### src/rtl/clk_divider_pkg.sv
// Shared constants and helpers for the DDS clock divider.
// Build option: CLK_DIVIDER_ODD_DUTY_EN selects 50 % duty for odd divide ratios.
package clk_divider_pkg;

  localparam int PLL_FREQ_HZ = 48_000_000;
  localparam int FG_DIV_DEF  = 48;
  localparam int DAC_DIV_DEF = 2;

  // Width of a counter that walks 0..n-1; at least one bit.
  function automatic int cnt_width(input int n);
    return (n < 2) ? 1 : $clog2(n);
  endfunction

endpackage

### src/rtl/clk_div_cell.sv
// Purpose: divide-by-N registered clock cell; latency: first high on first enabled edge.
// Backpressure: none. CLK_DIVIDER_ODD_DUTY_EN adds a falling-edge stage for odd N.
module clk_div_cell
  import clk_divider_pkg::*;
#(
  parameter int N = 2
) (
  input  logic clk,
  input  logic rst_n,
  input  logic en,
  output logic clk_out
);

  localparam int W = cnt_width(N);
  localparam int H = N / 2;
  localparam logic [W-1:0] CNT_LAST = W'(N - 1);
  localparam logic [W-1:0] CNT_HALF = W'(H);

  generate
    if (N < 2) begin : g_bad_n
      $error("clk_div_cell: divide ratio N must be >= 2");
    end
  endgenerate

  logic [W-1:0] cnt;
  logic         out_q;

  always_ff @(posedge clk or negedge rst_n) begin
    if (!rst_n) begin
      cnt   <= '0;
      out_q <= 1'b0;
    end else if (en) begin
      out_q <= (cnt < CNT_HALF);
      cnt   <= (cnt == CNT_LAST) ? '0 : cnt + 1'b1;
    end
  end

`ifdef CLK_DIVIDER_ODD_DUTY_EN
  generate
    if ((N % 2) == 1) begin : g_odd_duty
      // Half-cycle extension of the high phase: stretches H cycles to N/2.
      logic q_neg;

      always_ff @(negedge clk or negedge rst_n) begin
        if (!rst_n) begin
          q_neg <= 1'b0;
        end else begin
          q_neg <= out_q;
        end
      end

      assign clk_out = out_q | q_neg;
    end else begin : g_even
      assign clk_out = out_q;
    end
  endgenerate
`else
  assign clk_out = out_q;
`endif

endmodule

### src/rtl/clk_divider.sv
// Purpose: derive Fg_CLK and Dac_CLK from PLL_CLK; first rising edge on 3rd PLL edge after reset release.
// Backpressure: none. Odd-ratio duty controlled by CLK_DIVIDER_ODD_DUTY_EN.
module clk_divider
  import clk_divider_pkg::*;
#(
  parameter int FG_DIV  = FG_DIV_DEF,
  parameter int DAC_DIV = DAC_DIV_DEF
) (
  input  logic PLL_CLK,
  input  logic RESETn,
  output logic Fg_CLK,
  output logic Dac_CLK
);

  // Async assert, sync deassert; both cells start on the same edge.
  logic [1:0] rst_sync_q;
  logic       div_en;

  always_ff @(posedge PLL_CLK or negedge RESETn) begin
    if (!RESETn) begin
      rst_sync_q <= 2'b00;
    end else begin
      rst_sync_q <= {rst_sync_q[0], 1'b1};
    end
  end

  assign div_en = rst_sync_q[1];

  clk_div_cell #(
    .N (FG_DIV)
  ) u_fg_div (
    .clk     (PLL_CLK),
    .rst_n   (RESETn),
    .en      (div_en),
    .clk_out (Fg_CLK)
  );

  clk_div_cell #(
    .N (DAC_DIV)
  ) u_dac_div (
    .clk     (PLL_CLK),
    .rst_n   (RESETn),
    .en      (div_en),
    .clk_out (Dac_CLK)
  );

endmodule

### config.mk
export PLATFORM = asap7
export DESIGN_NAME = clk_divider
export DESIGN_NICKNAME = d
export VERILOG_FILES = /design/src/rtl/clk_divider_pkg.sv /design/src/rtl/clk_div_cell.sv /design/src/rtl/clk_divider.sv
export SDC_FILE = /design/constraint.sdc
export NUM_CORES = 1
export LEC_CHECK = 0
export BUFFER_PORTS_ARGS = -buffer_cell BUFx3_ASAP7_75t_R
export CELL_PAD_IN_SITES_DETAIL_PLACEMENT = 0
export CELL_PAD_IN_SITES_GLOBAL_PLACEMENT = 1
export CORE_AREA = 1.5 1.5 5.6 5.8
export CORNER = TC
export CTS_CLUSTER_DIAMETER = 30
export CTS_CLUSTER_SIZE = 16
export DETAILED_ROUTE_END_ITERATION = 12
export DIE_AREA = 0 0 7.1 7.3
export PLACE_DENSITY = 0.64
export SLEW_MARGIN = 5
export SYNTH_ARGS = -nofsm -noshare
export SYNTH_HDL_FRONTEND = slang
export SYNTH_SLANG_ARGS = --single-unit
### constraint.sdc
# times in ps, capacitances in fF
create_clock -name PLL_CLK -period 290 [get_ports PLL_CLK]
set_input_delay 14.5 -clock PLL_CLK [delete_from_list [all_inputs] [get_ports PLL_CLK]]
set_output_delay 14.5 -clock PLL_CLK [all_outputs]
set_load 2 [all_outputs]
### asap7_excerpts/config.mk
# Excerpt of asap7/config.mk
# The design's config.mk overrides what is set with ?=.
export DONT_USE_CELLS          = *x1p*_ASAP7* *xp*_ASAP7*
export DONT_USE_CELLS          += SDF* ICG*
export PLACE_DENSITY ?= 0.60
export MIN_ROUTING_LAYER       ?= M2
export MIN_CLK_ROUTING_LAYER   ?= M4
export MAX_ROUTING_LAYER       ?= M7
### asap7_excerpts/tech.lef
# Excerpt of asap7/lef/asap7_tech_1x_201209.lef
LAYER M2
  TYPE ROUTING ;
  DIRECTION HORIZONTAL ;
  WIDTH 0.018 ;
  PITCH 0.045 0.036 ;
END M2
LAYER M3
  TYPE ROUTING ;
  DIRECTION VERTICAL ;
  PITCH 0.036 ;
  WIDTH 0.018 ;
END M3
LAYER M4
  TYPE ROUTING ;
  DIRECTION HORIZONTAL ;
  PITCH 0.048 ;
  WIDTH 0.024 ;
END M4
LAYER M5
  TYPE ROUTING ;
  DIRECTION VERTICAL ;
  PITCH 0.048 ;
  WIDTH 0.024 ;
END M5
LAYER M6
  TYPE ROUTING ;
  DIRECTION HORIZONTAL ;
  PITCH 0.064 ;
  WIDTH 0.032 ;
END M6
LAYER M7
  TYPE ROUTING ;
  DIRECTION VERTICAL ;
  PITCH 0.064 ;
  WIDTH 0.032 ;
  TYPE ROUTING ;
  DIRECTION VERTICAL ;
END M7
# Excerpt of asap7/lef/asap7sc7p5t_28_R_1x_220121a.lef
SITE asap7sc7p5t
  CLASS CORE ;
  SIZE 0.054 BY 0.270 ;
END asap7sc7p5t
### asap7_excerpts/setRC.tcl
# Excerpt of asap7/setRC.tcl
# Resistance in kohm and capacitance in fF, per um of wire. Final timing uses extracted values instead.
set_layer_rc -layer M2 -resistance 4.62311E-02 -capacitance 1.84542E-01
set_layer_rc -layer M3 -resistance 3.63251E-02 -capacitance 1.53955E-01
set_layer_rc -layer M4 -resistance 2.03083E-02 -capacitance 1.89434E-01
set_layer_rc -layer M5 -resistance 1.93005E-02 -capacitance 1.71593E-01
set_layer_rc -layer M6 -resistance 1.18619E-02 -capacitance 1.76146E-01
set_layer_rc -layer M7 -resistance 1.25311E-02 -capacitance 1.47030E-01
set_wire_rc -signal -resistance 3.23151E-02 -capacitance 1.73323E-01
set_wire_rc -clock -resistance 5.13971E-02 -capacitance 1.44549E-01
### asap7_excerpts/cells.lib
/* An excerpt, not the whole library; the values are those that the flow read. It holds, for a
   selection of cell families, the type with the most instances after synthesis of the first run. It
   also covers part of the worst setup path after synthesis of the first run. Delay tables are given
   for some arcs of that path, cut to the rows and columns near its slews and loads. Where several
   tables fit an arc's edges, the slowest sets its delay; tables that set no delay on this path are
   left out. Further tables are examples, with their first few index points only. Units and nominal
   conditions, the same in each file, are given once. Everything else is left out. */
/* asap7/lib/NLDM/asap7sc7p5t_INVBUF_RVT_TT_nldm_220122.lib.gz */
library (asap7sc7p5t_INVBUF_RVT_TT_nldm_211120) {
  delay_model : table_lookup;
  capacitive_load_unit (1,ff);
  leakage_power_unit : "1pW";
  time_unit : "1ps";
  voltage_unit : "1V";
  nom_temperature : 25;
  nom_voltage : 0.7;
  operating_conditions (PVT_0P7V_25C) {
    process : 1;
    temperature : 25;
    voltage : 0.7;
  }
  lu_table_template (delay_template_7x7_x1) {
    variable_1 : input_net_transition;
    variable_2 : total_output_net_capacitance;
  }
  cell (BUFx6f_ASAP7_75t_R) {
    area : 0.1458;
    pin (Y) {
      direction : output;
      function : "A";
      timing () {
        related_pin : "A";
        timing_sense : positive_unate;
        timing_type : combinational;
        cell_fall (delay_template_7x7_x1) {
          index_1 ("10, 20, 40");
          index_2 ("2.88, 5.76, 11.52");
          values ( \
            "17.6858, 19.9362, 23.7036", \
            "21.2604, 23.4789, 27.2467", \
            "27.2737, 29.6023, 33.501" \
          );
        }
      }
    }
    pin (A) {
      direction : input;
      capacitance : 1.20287;
      rise_capacitance : 1.20169;
      fall_capacitance : 1.20287;
    }
  }
  cell (INVx1_ASAP7_75t_R) {
    area : 0.04374;
    leakage_power () {
      value : 51.1588;
    }
    pin (Y) {
      direction : output;
      function : "!A";
    }
    pin (A) {
      direction : input;
      capacitance : 0.619928;
      rise_capacitance : 0.619928;
      fall_capacitance : 0.619647;
    }
  }
}
/* asap7/lib/NLDM/asap7sc7p5t_OA_RVT_TT_nldm_211120.lib.gz */
library (asap7sc7p5t_OA_RVT_TT_nldm_211120) {
  lu_table_template (delay_template_7x7_x1) {
    variable_1 : input_net_transition;
    variable_2 : total_output_net_capacitance;
  }
  cell (OAI21x1_ASAP7_75t_R) {
    area : 0.11664;
    pin (Y) {
      direction : output;
      function : "(!A1 * !A2) + (!B)";
      timing () {
        related_pin : "B";
        timing_sense : negative_unate;
        timing_type : combinational;
        when : "(!A1 * A2)";
        cell_rise (delay_template_7x7_x1) {
          index_1 ("10, 20");
          index_2 ("0.72, 1.44");
          values ( \
            "7.60253, 9.22537", \
            "10.0604, 12.2765" \
          );
        }
      }
    }
    pin (A1) {
      direction : input;
      capacitance : 1.1124;
      rise_capacitance : 1.1124;
      fall_capacitance : 1.09705;
    }
    pin (A2) {
      direction : input;
      capacitance : 0.952497;
      rise_capacitance : 0.952497;
      fall_capacitance : 0.952422;
    }
    pin (B) {
      direction : input;
      capacitance : 1.25069;
      rise_capacitance : 1.24855;
      fall_capacitance : 1.25069;
    }
  }
}
/* asap7/lib/NLDM/asap7sc7p5t_SEQ_RVT_TT_nldm_220123.lib */
library (asap7sc7p5t_SEQ_RVT_TT_nldm_220123) {
  lu_table_template (delay_template_7x7) {
    variable_1 : input_net_transition;
    variable_2 : total_output_net_capacitance;
  }
  power_lut_template (passive_power_template_7x1) {
    variable_1 : input_transition_time;
  }
  cell (DFFASRHQNx1_ASAP7_75t_R) {
    area : 0.37908;
    leakage_power () {
      value : 288.555;
    }
    pin (QN) {
      direction : output;
      function : "IQN";
      timing () {
        related_pin : "CLK";
        timing_sense : non_unate;
        timing_type : rising_edge;
        cell_fall (delay_template_7x7) {
          index_1 ("5, 10, 20");
          index_2 ("0.72, 1.44, 2.88");
          values ( \
            "52.3163, 58.133, 67.2161", \
            "54.0278, 59.8579, 68.9454", \
            "57.3852, 63.2169, 72.3062" \
          );
        }
      }
    }
    pin (CLK) {
      direction : input;
      capacitance : 0.462899;
      rise_capacitance : 0.462899;
      fall_capacitance : 0.461096;
      internal_power () {
        when : "(!D * !RESETN * !SETN * !QN)";
        rise_power (passive_power_template_7x1) {
          index_1 ("5, 10, 20");
          values ( \
            "0.267014, 0.264108, 0.259228" \
          );
        }
      }
    }
    pin (D) {
      direction : input;
      capacitance : 0.561679;
      rise_capacitance : 0.561679;
      fall_capacitance : 0.558755;
    }
    pin (RESETN) {
      direction : input;
      capacitance : 0.73979;
      rise_capacitance : 0.73979;
      fall_capacitance : 0.737324;
    }
    pin (SETN) {
      direction : input;
      capacitance : 1.07945;
      rise_capacitance : 1.07724;
      fall_capacitance : 1.07945;
    }
    ff (IQN,IQNN) {
      clear : "!SETN";
      clocked_on : "CLK";
      next_state : "!D";
      preset : "!RESETN";
    }
  }
}
/* asap7/lib/NLDM/asap7sc7p5t_SIMPLE_RVT_TT_nldm_211120.lib.gz */
library (asap7sc7p5t_SIMPLE_RVT_TT_nldm_211120) {
  lu_table_template (delay_template_7x7_x1) {
    variable_1 : input_net_transition;
    variable_2 : total_output_net_capacitance;
  }
  cell (OR3x1_ASAP7_75t_R) {
    area : 0.08748;
    pin (Y) {
      direction : output;
      function : "(A) + (B) + (C)";
      timing () {
        related_pin : "C";
        timing_sense : positive_unate;
        timing_type : combinational;
        cell_fall (delay_template_7x7_x1) {
          index_1 ("10, 20, 40, 80");
          index_2 ("0.72, 1.44");
          values ( \
            "29.074, 32.6708", \
            "31.1625, 34.7543", \
            "34.8504, 38.4776", \
            "40.131, 43.9123" \
          );
        }
      }
    }
    pin (A) {
      direction : input;
      capacitance : 0.591509;
      rise_capacitance : 0.591509;
      fall_capacitance : 0.589412;
    }
    pin (B) {
      direction : input;
      capacitance : 0.553062;
      rise_capacitance : 0.541743;
      fall_capacitance : 0.553062;
    }
    pin (C) {
      direction : input;
      capacitance : 0.553348;
      rise_capacitance : 0.540973;
      fall_capacitance : 0.553348;
    }
  }
  cell (OR5x1_ASAP7_75t_R) {
    area : 0.11664;
    pin (Y) {
      direction : output;
      function : "(A) + (B) + (C) + (D) + (E)";
      timing () {
        related_pin : "D";
        timing_sense : positive_unate;
        timing_type : combinational;
        cell_fall (delay_template_7x7_x1) {
          index_1 ("10, 20, 40");
          index_2 ("1.44, 2.88");
          values ( \
            "50.3696, 57.6235", \
            "52.3726, 59.6515", \
            "55.9351, 63.1926" \
          );
        }
      }
    }
    pin (A) {
      direction : input;
      capacitance : 0.516661;
      rise_capacitance : 0.516661;
      fall_capacitance : 0.515297;
    }
    pin (B) {
      direction : input;
      capacitance : 0.469667;
      rise_capacitance : 0.458156;
      fall_capacitance : 0.469667;
    }
    pin (C) {
      direction : input;
      capacitance : 0.468006;
      rise_capacitance : 0.456165;
      fall_capacitance : 0.468006;
    }
    pin (D) {
      direction : input;
      capacitance : 0.468636;
      rise_capacitance : 0.457041;
      fall_capacitance : 0.468636;
    }
    pin (E) {
      direction : input;
      capacitance : 0.505944;
      rise_capacitance : 0.493509;
      fall_capacitance : 0.505944;
    }
  }
  cell (XOR2x2_ASAP7_75t_R) {
    area : 0.16038;
    leakage_power () {
      value : 239.295;
    }
    pin (Y) {
      direction : output;
      function : "(A * !B) + (!A * B)";
    }
    pin (A) {
      direction : input;
      capacitance : 0.920837;
      rise_capacitance : 0.839147;
      fall_capacitance : 0.920837;
    }
    pin (B) {
      direction : input;
      capacitance : 0.972031;
      rise_capacitance : 0.972031;
      fall_capacitance : 0.964337;
    }
  }
}
* Yosys cells after proc, flatten, opt, wreduce, memory -nomap -nowiden
Cells that the tools add are included.
Storage, ports and cells: register bits 11, input bits 2, output and inout port bits 2, logic and storage cells 12
Cells by class: add/subtract/negate cells 2, $lt $le $gt $ge 2, eq/ne operators 1, mux-type cells 2
Operators with widths (count):
- $add A6 B1 Y6 const B | 1
- $eq A6 B6 Y1 const B | 1
- $lt A6 B5 Y1 const B | 1
- $mux W6 | 1
- $add A1 B1 Y1 const B | 1
- $lt A1 B1 Y1 const B | 1
- $mux W1 | 1

* Longest topological paths before layout
Gate-level depths: netlist of the first run.
word-level depth 2, depth in mapped cells 4, gate-level depth less buffers 3

* Hierarchy
Synthesis of the first run repeated with hierarchy kept, for this count alone.
Second synthesis, totals: cells, all modules 39, area, all modules 6.328 um2
Modules (own cells, without submodules):
- clk_div_cell (u_fg_div) | times used 1, cells each 30, area each 4.738 um2, sequential area each 2.654 um2
- clk_divider | times used 1, cells each 5, area each 0.948 um2, sequential area each 0.758 um2
- clk_div_cell (u_dac_div) | times used 1, cells each 4, area each 0.642 um2, sequential area each 0.379 um2

* Worst setup path after synthesis of the first run
OpenSTA, ideal clock, no wires.
path type register to register, from register rst_sync_q[1], to register u_fg_div.cnt[4], setup time 28.6 ps, arrival time 174.2 ps, data required time 261.4 ps, path slack 87.2 ps, cell stages (with the launch flop) 5, buffers on the path 1, period minus slack after synthesis 202.8 ps, path through DFFASRHQNx1 > BUFx6f > OR5x1 > OR3x1 > OAI21x1
RTL lines:
- start, declared | line clk_divider.sv:16 | logic [1:0] rst_sync_q;
- start signal, assigned | line clk_divider.sv:23 | rst_sync_q <= {rst_sync_q[0], 1'b1};
- end signal, assigned | line clk_div_cell.sv:34 | cnt <= (cnt == CNT_LAST) ? '0 : cnt + 1'b1;
- end, declared | line clk_div_cell.sv:25 | logic [W-1:0] cnt;

* Cells and area after synthesis of the first run, for the excerpt's cell types
Cells by type:
- DFFASRHQNx1 | count 10, total area 3.791 um2
- INVx1 | count 7, total area 0.306 um2
- XOR2x2 | count 4, total area 0.642 um2
- OAI21x1 | count 3, total area 0.350 um2
- OR3x1 | count 3, total area 0.262 um2
- BUFx6f | count 1, total area 0.146 um2
- OR5x1 | count 1, total area 0.117 um2
- other types (5) | count 5, total area 0.423 um2
- all cells | count 34, total area 6.036 um2

* Worst setup path after synthesis of the first run, arc by arc
OpenSTA, ideal clock, no wires.
Launch: path type register to register, clock arrival at the launching flip-flop 0.0 ps
Arcs:
- DFFASRHQNx1 | timing arc CLK to QN, edges rise to fall, input slew 0.0 ps, fanout 1, load 1.20 fF, cell delay 54.5 ps, output arrival 54.5 ps
- BUFx6f | timing arc A to Y, edges fall to fall, input slew 25.6 ps, fanout 7, load 5.09 fF, cell delay 24.7 ps, output arrival 79.2 ps
- OR5x1 | timing arc D to Y, edges fall to fall, input slew 10.9 ps, fanout 3, load 1.73 fF, cell delay 52.0 ps, output arrival 131.2 ps
- OR3x1 | timing arc C to Y, edges fall to fall, input slew 23.8 ps, fanout 1, load 1.25 fF, cell delay 34.5 ps, output arrival 165.7 ps
- OAI21x1 | timing arc B to Y, edges fall to rise, input slew 15.6 ps, fanout 1, load 0.56 fF, cell delay 8.6 ps, output arrival 174.2 ps
At the end point: arrival time 174.2 ps, data required time 261.4 ps, path slack 87.2 ps

==> flow_summary.toml, run 1 <==
[setup_path]
critPathLaunch = "rst_sync_q[1]$_DFF_PN0_"
crit_arrival_ps = 234
cpPeakStageDelay_ps = 86
reg2reg_to = "u_fg_div.cnt[5]$_DFFE_PN0P_"
worst_r2r_path_depth = 3
worstSetupEndpoint = "u_fg_div.cnt[5]$_DFFE_PN0P_"
startpoint_type = "flip-flop"
crit_path_top_delay_cell = "DFFASRHQNx1"
critPathKind = "reg -> reg"
required_ps = 310
r2r_start = "rst_sync_q[1]$_DFF_PN0_"
cp_max_fo = 7
endpoint_kind = "flip-flop"
r2r_setup_slack_ps = 75
crit_chain = "OR5x1 -> OR3x1 -> OAI21x1"

[power_and_ir_drop]
p_leak_uw = 0.004404
power_density_nw_per_um2 = 19940
peakVddDrop_mv = 4.520

[synthesis]
seq_area_frac_synth_pct = 62.80
synth_compound_area_share_pct = 9.179
synth.top_cell.area_share_pct = 62.80
synth-simple-area-share_pct = 9.179
ys_seq_elements = 10
synth_cell_types = 12
synth_top_area_cell = "DFFASRHQNx1"
synthTopCellsByArea = "DFFASRHQNx1 63%, XOR2x2 11%, OAI21x1 5.8%, INVx1 5.1%, OR3x1 4.3%"
syn_area_sq_um = 6.036
syn-instance-count = 34
yosys.area_share.adder_pct = 0
synth_comb_area_leader = "XOR/XNOR gates"
syn_area_per_cell_sq_um = 0.1775
synth-xor-area-share_pct = 10.63
yosys_warnings = 1

[place]
dp_hpwl_um = 59.70
placed_cells = 76
postPlaceCellArea_sq_um = 7.465
io_buffers = 3
place_congestion = 0.4576

[timing]
rsz0062_at_grt = "no"
fmax_mhz = 4659
setup_tns_ps = 0
skew_ps = 2.482
slew_headroom_pct = 78.97
finalHoldViolations = 0
min_period_ps = 214.6
worst-slew-pin-transition_ps = 67.29
setup_viol = 0
period_share_pct = 74.01
drv_slew = 0

[clock_network]
cts_buffers = 3
cts_setup_buffers = 0
cts_tree = "done"
hold_buffers = 3
cts_max_level = 1
cts.sinks = 10
clock_latency_ps = 39
root_buffer = "BUFx2"
path_clk_slew_ps = 20
cts_buffer_depth = 2
post_cts_resized = 0

[routing]
route.detailed.drc = 0
wl_per_cell_um = 0.9880
viasPerCell = 4.060
vias = 337
drt_wl_total_um = 82
drt_pass1_iterations = 2
final_antenna_net_count = 0
first_iter_violations = 6

[die]
die_h_um = 7.300
fp.dieArea_sq_um = 51.83
num_rows = 15
pin_count = 4
start_util_pct = 36.80
coreArea_sq_um = 16.40
die-width_um = 7.100

[grt]
grt_pass1_wl_um = 144
grt.overflow.total = 0
grt_pass1_vias = 355
grt_max_degree = 11
grt_usage_pct = 2.285

[layout]
final_common_cell = "TIEHIx1"
area_growth_pct = 33.82
fill_cells = 93
nets = 56
instances_no_fill = 83
drive_gt1_share_pct = 32.08
final_area_sq_um = 8.077
final_cell_mix = "11 x TIEHIx1, 10 x DFFASRHQNx1, 7 x INVx1"
antenna_cells = 0

[flow_run]
cap_viol_max_count = 0

[outcome]
status = "complete, no violations"

[hold_path]
hold_path_class = "in -> async"
==> through the flow <==
stage	utilization, %	setup WS (ps)	total power [uW]	hold WS [ps]
3_5_place_dp	45.51	73.97	125.5	12.35
3_3_place_gp	45.51	77.53	124.4	12.07
6_report	49.24	75.38	161.0	15.81
2_1_floorplan	-	87.21	114.9	-6.663
5_1_grt	49.24	70.06	165.9	16.27
4_1_cts	49.24	76.65	161.6	14.91
==> cell usage after synthesis <==
cell / instances
BUFx6f: 1
INVx1: 7
OAI21x1: 3
OR5x1: 1
OR3x1: 3
XOR2x2: 4
DFFASRHQNx1: 10
AND2x2: 1
AO21x1: 1
OA211x2: 1
TIEHIx1: 1
OR2x2: 1
==> how the worst min path moves through the flow <==
stage	endpoint	slack [ps]
2_1_floorplan	rst_sync_q[0]$_DFF_PN0_	-7
3_3_place_gp	u_dac_div.clk_out$_DFFE_PN0P_	12
3_5_place_dp	u_dac_div.clk_out$_DFFE_PN0P_	12
4_1_cts	u_dac_div.clk_out$_DFFE_PN0P_	15
5_1_grt	u_dac_div.clk_out$_DFFE_PN0P_	16
6_report	u_dac_div.clk_out$_DFFE_PN0P_	16
==> area by class of cell <==
cell class / instances / area (sq um) / area share [%]
Tap cell: 30 / 0.8748 / 10.83
Timing Repair Buffer: 6 / 0.4811 / 5.957
Multi-Input combinational cell: 15 / 1.750 / 21.66
Sequential cell: 10 / 3.791 / 46.93
Clock buffer: 4 / 0.3937 / 4.874
Tie cell: 11 / 0.4811 / 5.957
Inverter: 7 / 0.3062 / 3.791
==> where the power goes <==
group	total (uW)	internal, uW	switching (uW)	leakage (uW)
Combinational	46.0	28.6	17.3	0.00219
Sequential	79.3	63.0	16.3	0.00177
Clock	35.8	22.0	13.8	0.000443
Total	161	114	47.3	0.00440
==> routing by layer <==
metal | wire [um] | GRT usage [%]
M7 | 0 | 0
M6 | 0 | 0
M5 | 3 | 1.018
M4 | 6 | 1.460
M3 | 43 | 4.792
M2 | 29 | 3.912
==> state kept, by name (all words and copies together), names as in the netlist <==
name	count
u_dac_div.clk_out	1
u_fg_div.clk_out	1
u_fg_div.cnt	6
rst_sync_q	2
==> critical path, delay by kind of cell (launching register included) <==
| family | cells | cell delay, ps |
|---|---|---|
| compound gates | 1 | 10 |
| flops | 1 | 86 |
| simple gates | 2 | 97 |
==> cells by family (layout without fill, tap and decap cells) <==
kind of cell | Yosys count | count (layout)
AND/OR/NAND/NOR | 6 | 6
XOR/XNOR | 4 | 4
other | 1 | 11
buffers and inverters | 8 | 17
AO/OA/AOI/OAI | 5 | 5
flip-flops | 10 | 10
Power figures use the tool's default switching activity.
==> run 2, diff against run 1 <==
Settings changed: ABC_AREA from default to 1, CORE_AREA 1.5 1.5 5.6 5.8 to default, CORE_MARGIN from default to 1.5, CORE_UTILIZATION from default to 42, DIE_AREA 0 0 7.1 7.3 to default, PLACE_DENSITY 0.64 to 0.74.
Clock period 290 ps to 190 ps, I/O delays scaled along.
==> run 2 against run 1 <==
Against the previous run:
- largest power group is now combinational logic
- sequential cell count did not move
- sequential share of layout area decreased by 7.8 points
- critical endpoint is now u_fg_div.cnt[3]$_DFFE_PN0P_
- register-to-register slack lost 55 ps
- highest routed layer unchanged
- largest cell class unchanged
- count of clock-buffer cells in the layout shrank 1
==> flow_summary.toml, run 2 <==
[power_and_ir_drop]
swShare_pct = 40.18
sequentialPowerShare_pct = 40.1
p_leak_uw = 0.005137
p_clk_share_pct = 12.0
power_density_nw_per_um2 = 30370
internal-power_uw = 175.9
switchingPower_uw = 118.1
peakVddDrop_mv = 6.575
p_comb_share_pct = 47.9

[setup_path]
cpPeakStageDelay_ps = 55
crit_chain = "BUFx3 -> NOR2x2 -> NAND2x2 -> NOR2x1 -> NOR2x2"
startpoint_type = "flip-flop"
crit_path_top_delay_cell = "DFFASRHQNx1"
cp_common_cell = "NOR2x2"
critPathKind = "reg -> reg"
cp_max_fo = 6
crit_arrival_ps = 190
required_ps = 211
endpoint_kind = "flip-flop"

[clock_network]
cts_tree = "done"
cts_buffers = 3
cts_buffer_depth = 2
path_clk_slew_ps = 18
post_cts_resized = 0
cts.sinks = 10
clock_latency_ps = 38
root_buffer = "BUFx2"
cts_max_level = 1

[layout]
nets = 69
antenna_cells = 0
drive_gt1_share_pct = 35.38
top_register = "u_fg_div.cnt"
final_common_cell = "TIEHIx1"
largest_register_ffs = 6
final_cell_mix = "11 x TIEHIx1, 10 x DFFASRHQNx1, 8 x INVx1"
area_growth_pct = 28.19
top_regs = "u_fg_div.cnt: 6 flops, rst_sync_q: 2 flops"

[grt]
grt_pass1_vias = 397
grt_max_degree = 11
grt_pass1_wl_um = 164
grt_usage_pct = 2.710
grt.overflow.total = 0

[die]
pin_count = 4
coreArea_sq_um = 17.06
fp.dieArea_sq_um = 52.42
die-width_um = 7.240
num_rows = 15
start_util_pct = 44.27
die_h_um = 7.240

[synthesis]
synth_ff_type = "DFFASRHQNx1"
synth.top_cell.area_share_pct = 50.19
synth_cell_types = 18
synth_commonest_cells = "10 x DFFASRHQNx1, 8 x INVx1, 4 x NOR2x1"
syn_area_per_cell_sq_um = 0.1716
yosysMostFrequentCell = "DFFASRHQNx1"
synthTopCellsByArea = "DFFASRHQNx1 50%, XOR2x2 6.4%, NAND2x2 5.8%, INVx1 4.6%, NOR2x1 4.6%"
ys_seq_elements = 10
seq_area_frac_synth_pct = 50.19
synthArstFlopShare_pct = 100.0
syn_area_sq_um = 7.552
syn-instance-count = 44
yosys_warnings = 1
synth_top_area_cell = "DFFASRHQNx1"

[place]
dp_hpwl_um = 74.70
io_buffers = 3
place_congestion = 0.4690

[timing]
drv_slew = 0
whs_ps = 13.44
rsz0062_at_grt = "no"
skew_ps = 2.253
slew_headroom_pct = 86.00
finalHoldViolations = 0
period_share_pct = 89.07
setup_tns_ps = 0
min_period_ps = 169.2
worst-slew-pin-transition_ps = 44.79
setup_viol = 0
fmax_mhz = 5909

[flow_run]
cap_viol_max_count = 0

[routing]
viasPerCell = 4.211
vias = 400
route.detailed.drc = 0
first_iter_violations = 6
drt_wl_total_um = 94
wl_per_cell_um = 0.9895
final_antenna_net_count = 0
drt_pass1_iterations = 2

[outcome]
status = "complete, no violations"

[hold_path]
hold_path_class = "in -> async"
-- run 2: cell types whose count changed after synthesis, moves of 2 or more --
| cell | before | now |
|---|---|---|
| NAND2x2 | 0 | 3 |
| NAND3x1 | 0 | 2 |
| NOR2x1 | 0 | 4 |
| NOR2x2 | 0 | 2 |
| OR3x1 | 3 | 0 |
-- run 2: cell type report --
class                           instances  area, sq um
Timing Repair Buffer                    9       0.7436
Clock buffer                            3       0.2187
Inverter                                9       0.4082
Tie cell                               11       0.4811
Sequential cell                        10        3.791
Multi-Input combinational cell         23        3.164
Fill cell                              96        7.377
Tap cell                               30       0.8748
-- run 2: path summary, 6_finish.rpt --
path                                         start                          end  slack (ps)  depth (start not counted)
min in group PLL_CLK       rst_sync_q[0]$_DFF_PN0_      rst_sync_q[1]$_DFF_PN0_          47                          1
hold reg to reg            rst_sync_q[0]$_DFF_PN0_      rst_sync_q[1]$_DFF_PN0_          47                          1
max in group asynchronous                   RESETn  u_fg_div.cnt[0]$_DFFE_PN0P_         160                          4
setup reg to reg           rst_sync_q[1]$_DFF_PN0_  u_fg_div.cnt[3]$_DFFE_PN0P_          21                          5
hold / removal                              RESETn  u_fg_div.cnt[5]$_DFFE_PN0P_          13                          4
setup / recovery           rst_sync_q[1]$_DFF_PN0_  u_fg_div.cnt[3]$_DFFE_PN0P_          21                          5
-- run 2: logic make-up (layout without fill, tap and decap cells) --
kind of cell           Yosys count  count (layout)  synth area share (%)
AND/OR/NAND/NOR                 15              15                 26.83
flip-flops                      10              10                 50.19
buffers and inverters           10              21                 7.336
AO/OA/AOI/OAI                    4               4                 6.371
XOR/XNOR                         4               4                 8.687
other                            1              11                0.5792
-- run 2: power groups by stage --
stage	registers [uW]	logic [uW]	clock network, uW
2_1_floorplan	126	105	0
3_3_place_gp	119	140	0
3_5_place_dp	120	141	0
4_1_cts	118	142	36.1
5_1_grt	120	148	38.6
6_report	118	141	35.2
-- run 2: per-stage QoR --
stage               instances  setup WS (ps)  total power, uW  util (%)  instance area, sq um
floorplan                  54          12.78            231.7         -                 7.990
global placement           89          22.18            259.3     54.19                 9.244
detailed placement         89          21.46            260.6     54.19                 9.244
CTS                        95          20.29            296.6     56.75                 9.681
global route               95          14.92            305.9     56.75                 9.681
finish                     95          20.77            294.0     56.75                 9.681
-- run 2: per-layer routing --
layer  up-vias  GRT usage [%]  wire length, um
M1         160              -                -
M2         223          5.818               39
M3          11          4.632               45
M4           6         0.5677                2
M5           0          2.475                5
M6           0              0                0
M7           -              0                0
-- run 2: repair_timing --
| item | CTS | global route |
|---|---|---|
| hold buffers | 3 | 0 |
| setup buffers | 0 | 0 |
| hold endpoints to repair | 10 | 0 |
-- run 2: worst max-delay path, delay by kind of cell (launching register included) --
family,cells,cell delay (ps)
buffers and inverters,1,29
flip-flops,1,55
AND/OR/NAND/NOR,4,66
==> run 3, diff against run 2 <==
Settings changed: CORE_UTILIZATION 42 to 41, PLACE_DENSITY 0.74 to 0.73, SYNTH_HIERARCHICAL from default to 1, SYNTH_MINIMUM_KEEP_SIZE from default to 0.
==> run 3 against run 2 <==
Against the previous run:
- cell count shrank 8.4%
- sequential power grew 10%
- sequential cell count is the same
- global-route usage shrank 0.19 points
- die area shrank 3.5%
- wire length shrank 7.4%
- maximum frequency shrank 3.4%
- total power shrank 4.5%
- non-clock buffer count shrank 3
- register-to-register slack lost 6 ps
- critical path depth is the same
- area after synthesis shrank 8.1%
==> flow_summary.toml, run 3 <==
[outcome]
status = "complete, no violations"

[synthesis]
synth_comb_area_leader = "simple AND/OR/NAND/NOR gates"
synth_compound_area_share_pct = 10.50
synth_cell_types = 16
synthTopCellsByArea = "DFFASRHQNx1 55%, OAI21x1 8.4%, NOR2x1 5.0%, XNOR2x2 4.6%, NOR2x2 4.2%"
synthArstFlopShare_pct = 100.0
synth_ff_type = "DFFASRHQNx1"
syn-instance-count = 41
yosysMostFrequentCell = "DFFASRHQNx1"
syn_area_per_cell_sq_um = 0.1693
ys_seq_elements = 10
synth_top_area_cell = "DFFASRHQNx1"
synth-simple-area-share_pct = 17.44
yosys_warnings = 34
synth_commonest_cells = "10 x DFFASRHQNx1, 5 x OAI21x1, 4 x INVx1, 4 x NOR2x1, 3 x TIEHIx1"
synth-xor-area-share_pct = 9.664
syn_area_sq_um = 6.940
synth.top_cell.area_share_pct = 54.62
seq_area_frac_synth_pct = 54.62
yosys.area_share.adder_pct = 0

[setup_path]
startpoint_type = "flip-flop"
cp_max_fo = 5
r2r_start = "rst_sync_q[1]$_DFF_PN0_"
worst_r2r_path_depth = 5
required_ps = 210
r2r_setup_slack_ps = 15
reg2reg_to = "u_fg_div/cnt[3]$_DFFE_PN0P_"
crit_arrival_ps = 196
critPathKind = "reg -> reg"
endpoint_kind = "flip-flop"

[power_and_ir_drop]
p_clk_share_pct = 19.5
p_leak_uw = 0.004906
finalPower_uw = 280.7
switchingPower_uw = 105.0
power_density_nw_per_um2 = 31250
internal-power_uw = 175.7
swShare_pct = 37.42
sequentialPowerShare_pct = 46.3
p_comb_share_pct = 34.2
peakVddDrop_mv = 7.023

[grt]
grt_pass1_wl_um = 156
grt.overflow.total = 0
grt_use_m4_pct = 1.582
grt_most_used_layer = "M3"
grt_usage_pct = 2.518
grt_max_degree = 11
grt.m3_usage_pct = 4.944
grtUsagem2_pct = 4.549
grt_pass1_vias = 377

[timing]
setup_tns_ps = 0
min_period_ps = 175.3
fmax_mhz = 5706
period_share_pct = 92.24
finalHoldViolations = 0
layout_setup_ws_ps = 14.74
drv_slew = 0
rsz0062_at_grt = "no"
slew_headroom_pct = 81.67
worst-slew-pin-transition_ps = 58.64
skew_ps = 2.438
setup_viol = 0

[layout]
top_register = "u_fg_div/cnt"
antenna_cells = 0
area_growth_pct = 29.41
top_regs = "u_fg_div/cnt: 6 flops, rst_sync_q: 2 flops"
final_cell_mix = "11 x TIEHIx1, 10 x DFFASRHQNx1, 6 x BUFx2"
nets = 62
largest_register_ffs = 6
fin_util_pct = 58.67
final_area_sq_um = 8.981
fill_cells = 79
final_common_cell = "TIEHIx1"
drive_gt1_share_pct = 30.51

[place]
place_congestion = 0.4641
io_buffers = 3
postPlaceCellArea_sq_um = 8.369
dp_hpwl_um = 69.70
post-place-ws_ps = 12.34

[routing]
drt_pass1_iterations = 2
m2_length_um = 33
viasPerCell = 4.437
vias = 386
m4WireLength_um = 5
route.detailed.drc = 0
first_iter_violations = 6
wl_per_cell_um = 1.000
wl_m3_um = 47
drt_wl_total_um = 87
final_antenna_net_count = 0

[clock_network]
cts_tree = "done"
cts_buffer_depth = 2
cts_buffers = 3
root_buffer = "BUFx2"
path_clk_slew_ps = 20
clock_latency_ps = 39
post_cts_resized = 0
cts_max_level = 1
cts.sinks = 10
cts_setup_buffers = 0
hold_buffers = 3

[die]
fp.dieArea_sq_um = 50.61
pin_count = 4
start_util_pct = 45.33
die-width_um = 7.114
coreArea_sq_um = 15.31
die_h_um = 7.114
num_rows = 14

[flow_run]
cap_viol_max_count = 0

[hold_path]
hold_path_class = "in -> async"
## run 3: worst max-delay path by stage
stage                                        from                          end  slack (ps)  cells past startpoint
after floorplan           rst_sync_q[1]$_DFF_PN0_  u_fg_div/cnt[5]$_DFFE_PN0P_          19                      5
after global placement    rst_sync_q[1]$_DFF_PN0_  u_fg_div/cnt[5]$_DFFE_PN0P_          14                      5
after detailed placement  rst_sync_q[1]$_DFF_PN0_  u_fg_div/cnt[3]$_DFFE_PN0P_          12                      5
after CTS                 rst_sync_q[1]$_DFF_PN0_  u_fg_div/cnt[3]$_DFFE_PN0P_          15                      5
after global routing      rst_sync_q[1]$_DFF_PN0_  u_fg_div/cnt[3]$_DFFE_PN0P_          10                      5
final                     rst_sync_q[1]$_DFF_PN0_  u_fg_div/cnt[3]$_DFFE_PN0P_          15                      5
## run 3: kinds of logic after synthesis
family	count (synthesis)
AO/OA/AOI/OAI	6
XOR/XNOR	4
buffers and inverters	7
flip-flops	10
other	3
AND/OR/NAND/NOR	11
## run 3: per-stage QoR
step / hold WS, ps / cells
final: 10.73 / 87
after global routing: 11.03 / 87
after CTS: 10.50 / 87
after detailed placement: 7.373 / 80
after global placement: 7.164 / 80
after floorplan: -11.66 / 49
## run 3: metal layers
layer  vias up  share of wire [%]
M3          10                 54
M7           -                  0
M5           0                  0
M1         144                  -
M2         229                 38
M6           0                  0
M4           3                5.7
## run 3: final cells by class
cell class | instances | area (sq um) | share of cell area, %
Sequential cell | 10 | 3.791 | 42.21
Multi-Input combinational cell | 21 | 2.610 | 29.06
Clock buffer | 4 | 0.3937 | 4.383
Timing Repair Buffer | 6 | 0.4811 | 5.357
Tie cell | 11 | 0.4811 | 5.357
Inverter | 7 | 0.4082 | 4.545
Tap cell | 28 | 0.8165 | 9.091
## run 3: power groups by stage
stage / logic, uW / clock network (uW) / registers, uW
6_report: 96.1 / 54.8 / 130
2_1_floorplan: 79.9 / 0 / 129
3_3_place_gp: 93.7 / 0 / 131
3_5_place_dp: 95.4 / 0 / 132
4_1_cts: 96.8 / 55.4 / 130
5_1_grt: 101 / 58.0 / 132
## run 3: critical path, stage by stage (launching register included)
cell,delay (ps)
DFFASRHQNx1,64
INVx3,17
INVx4,15
NOR2x2,19
NAND2x2,17
XOR2x1,22
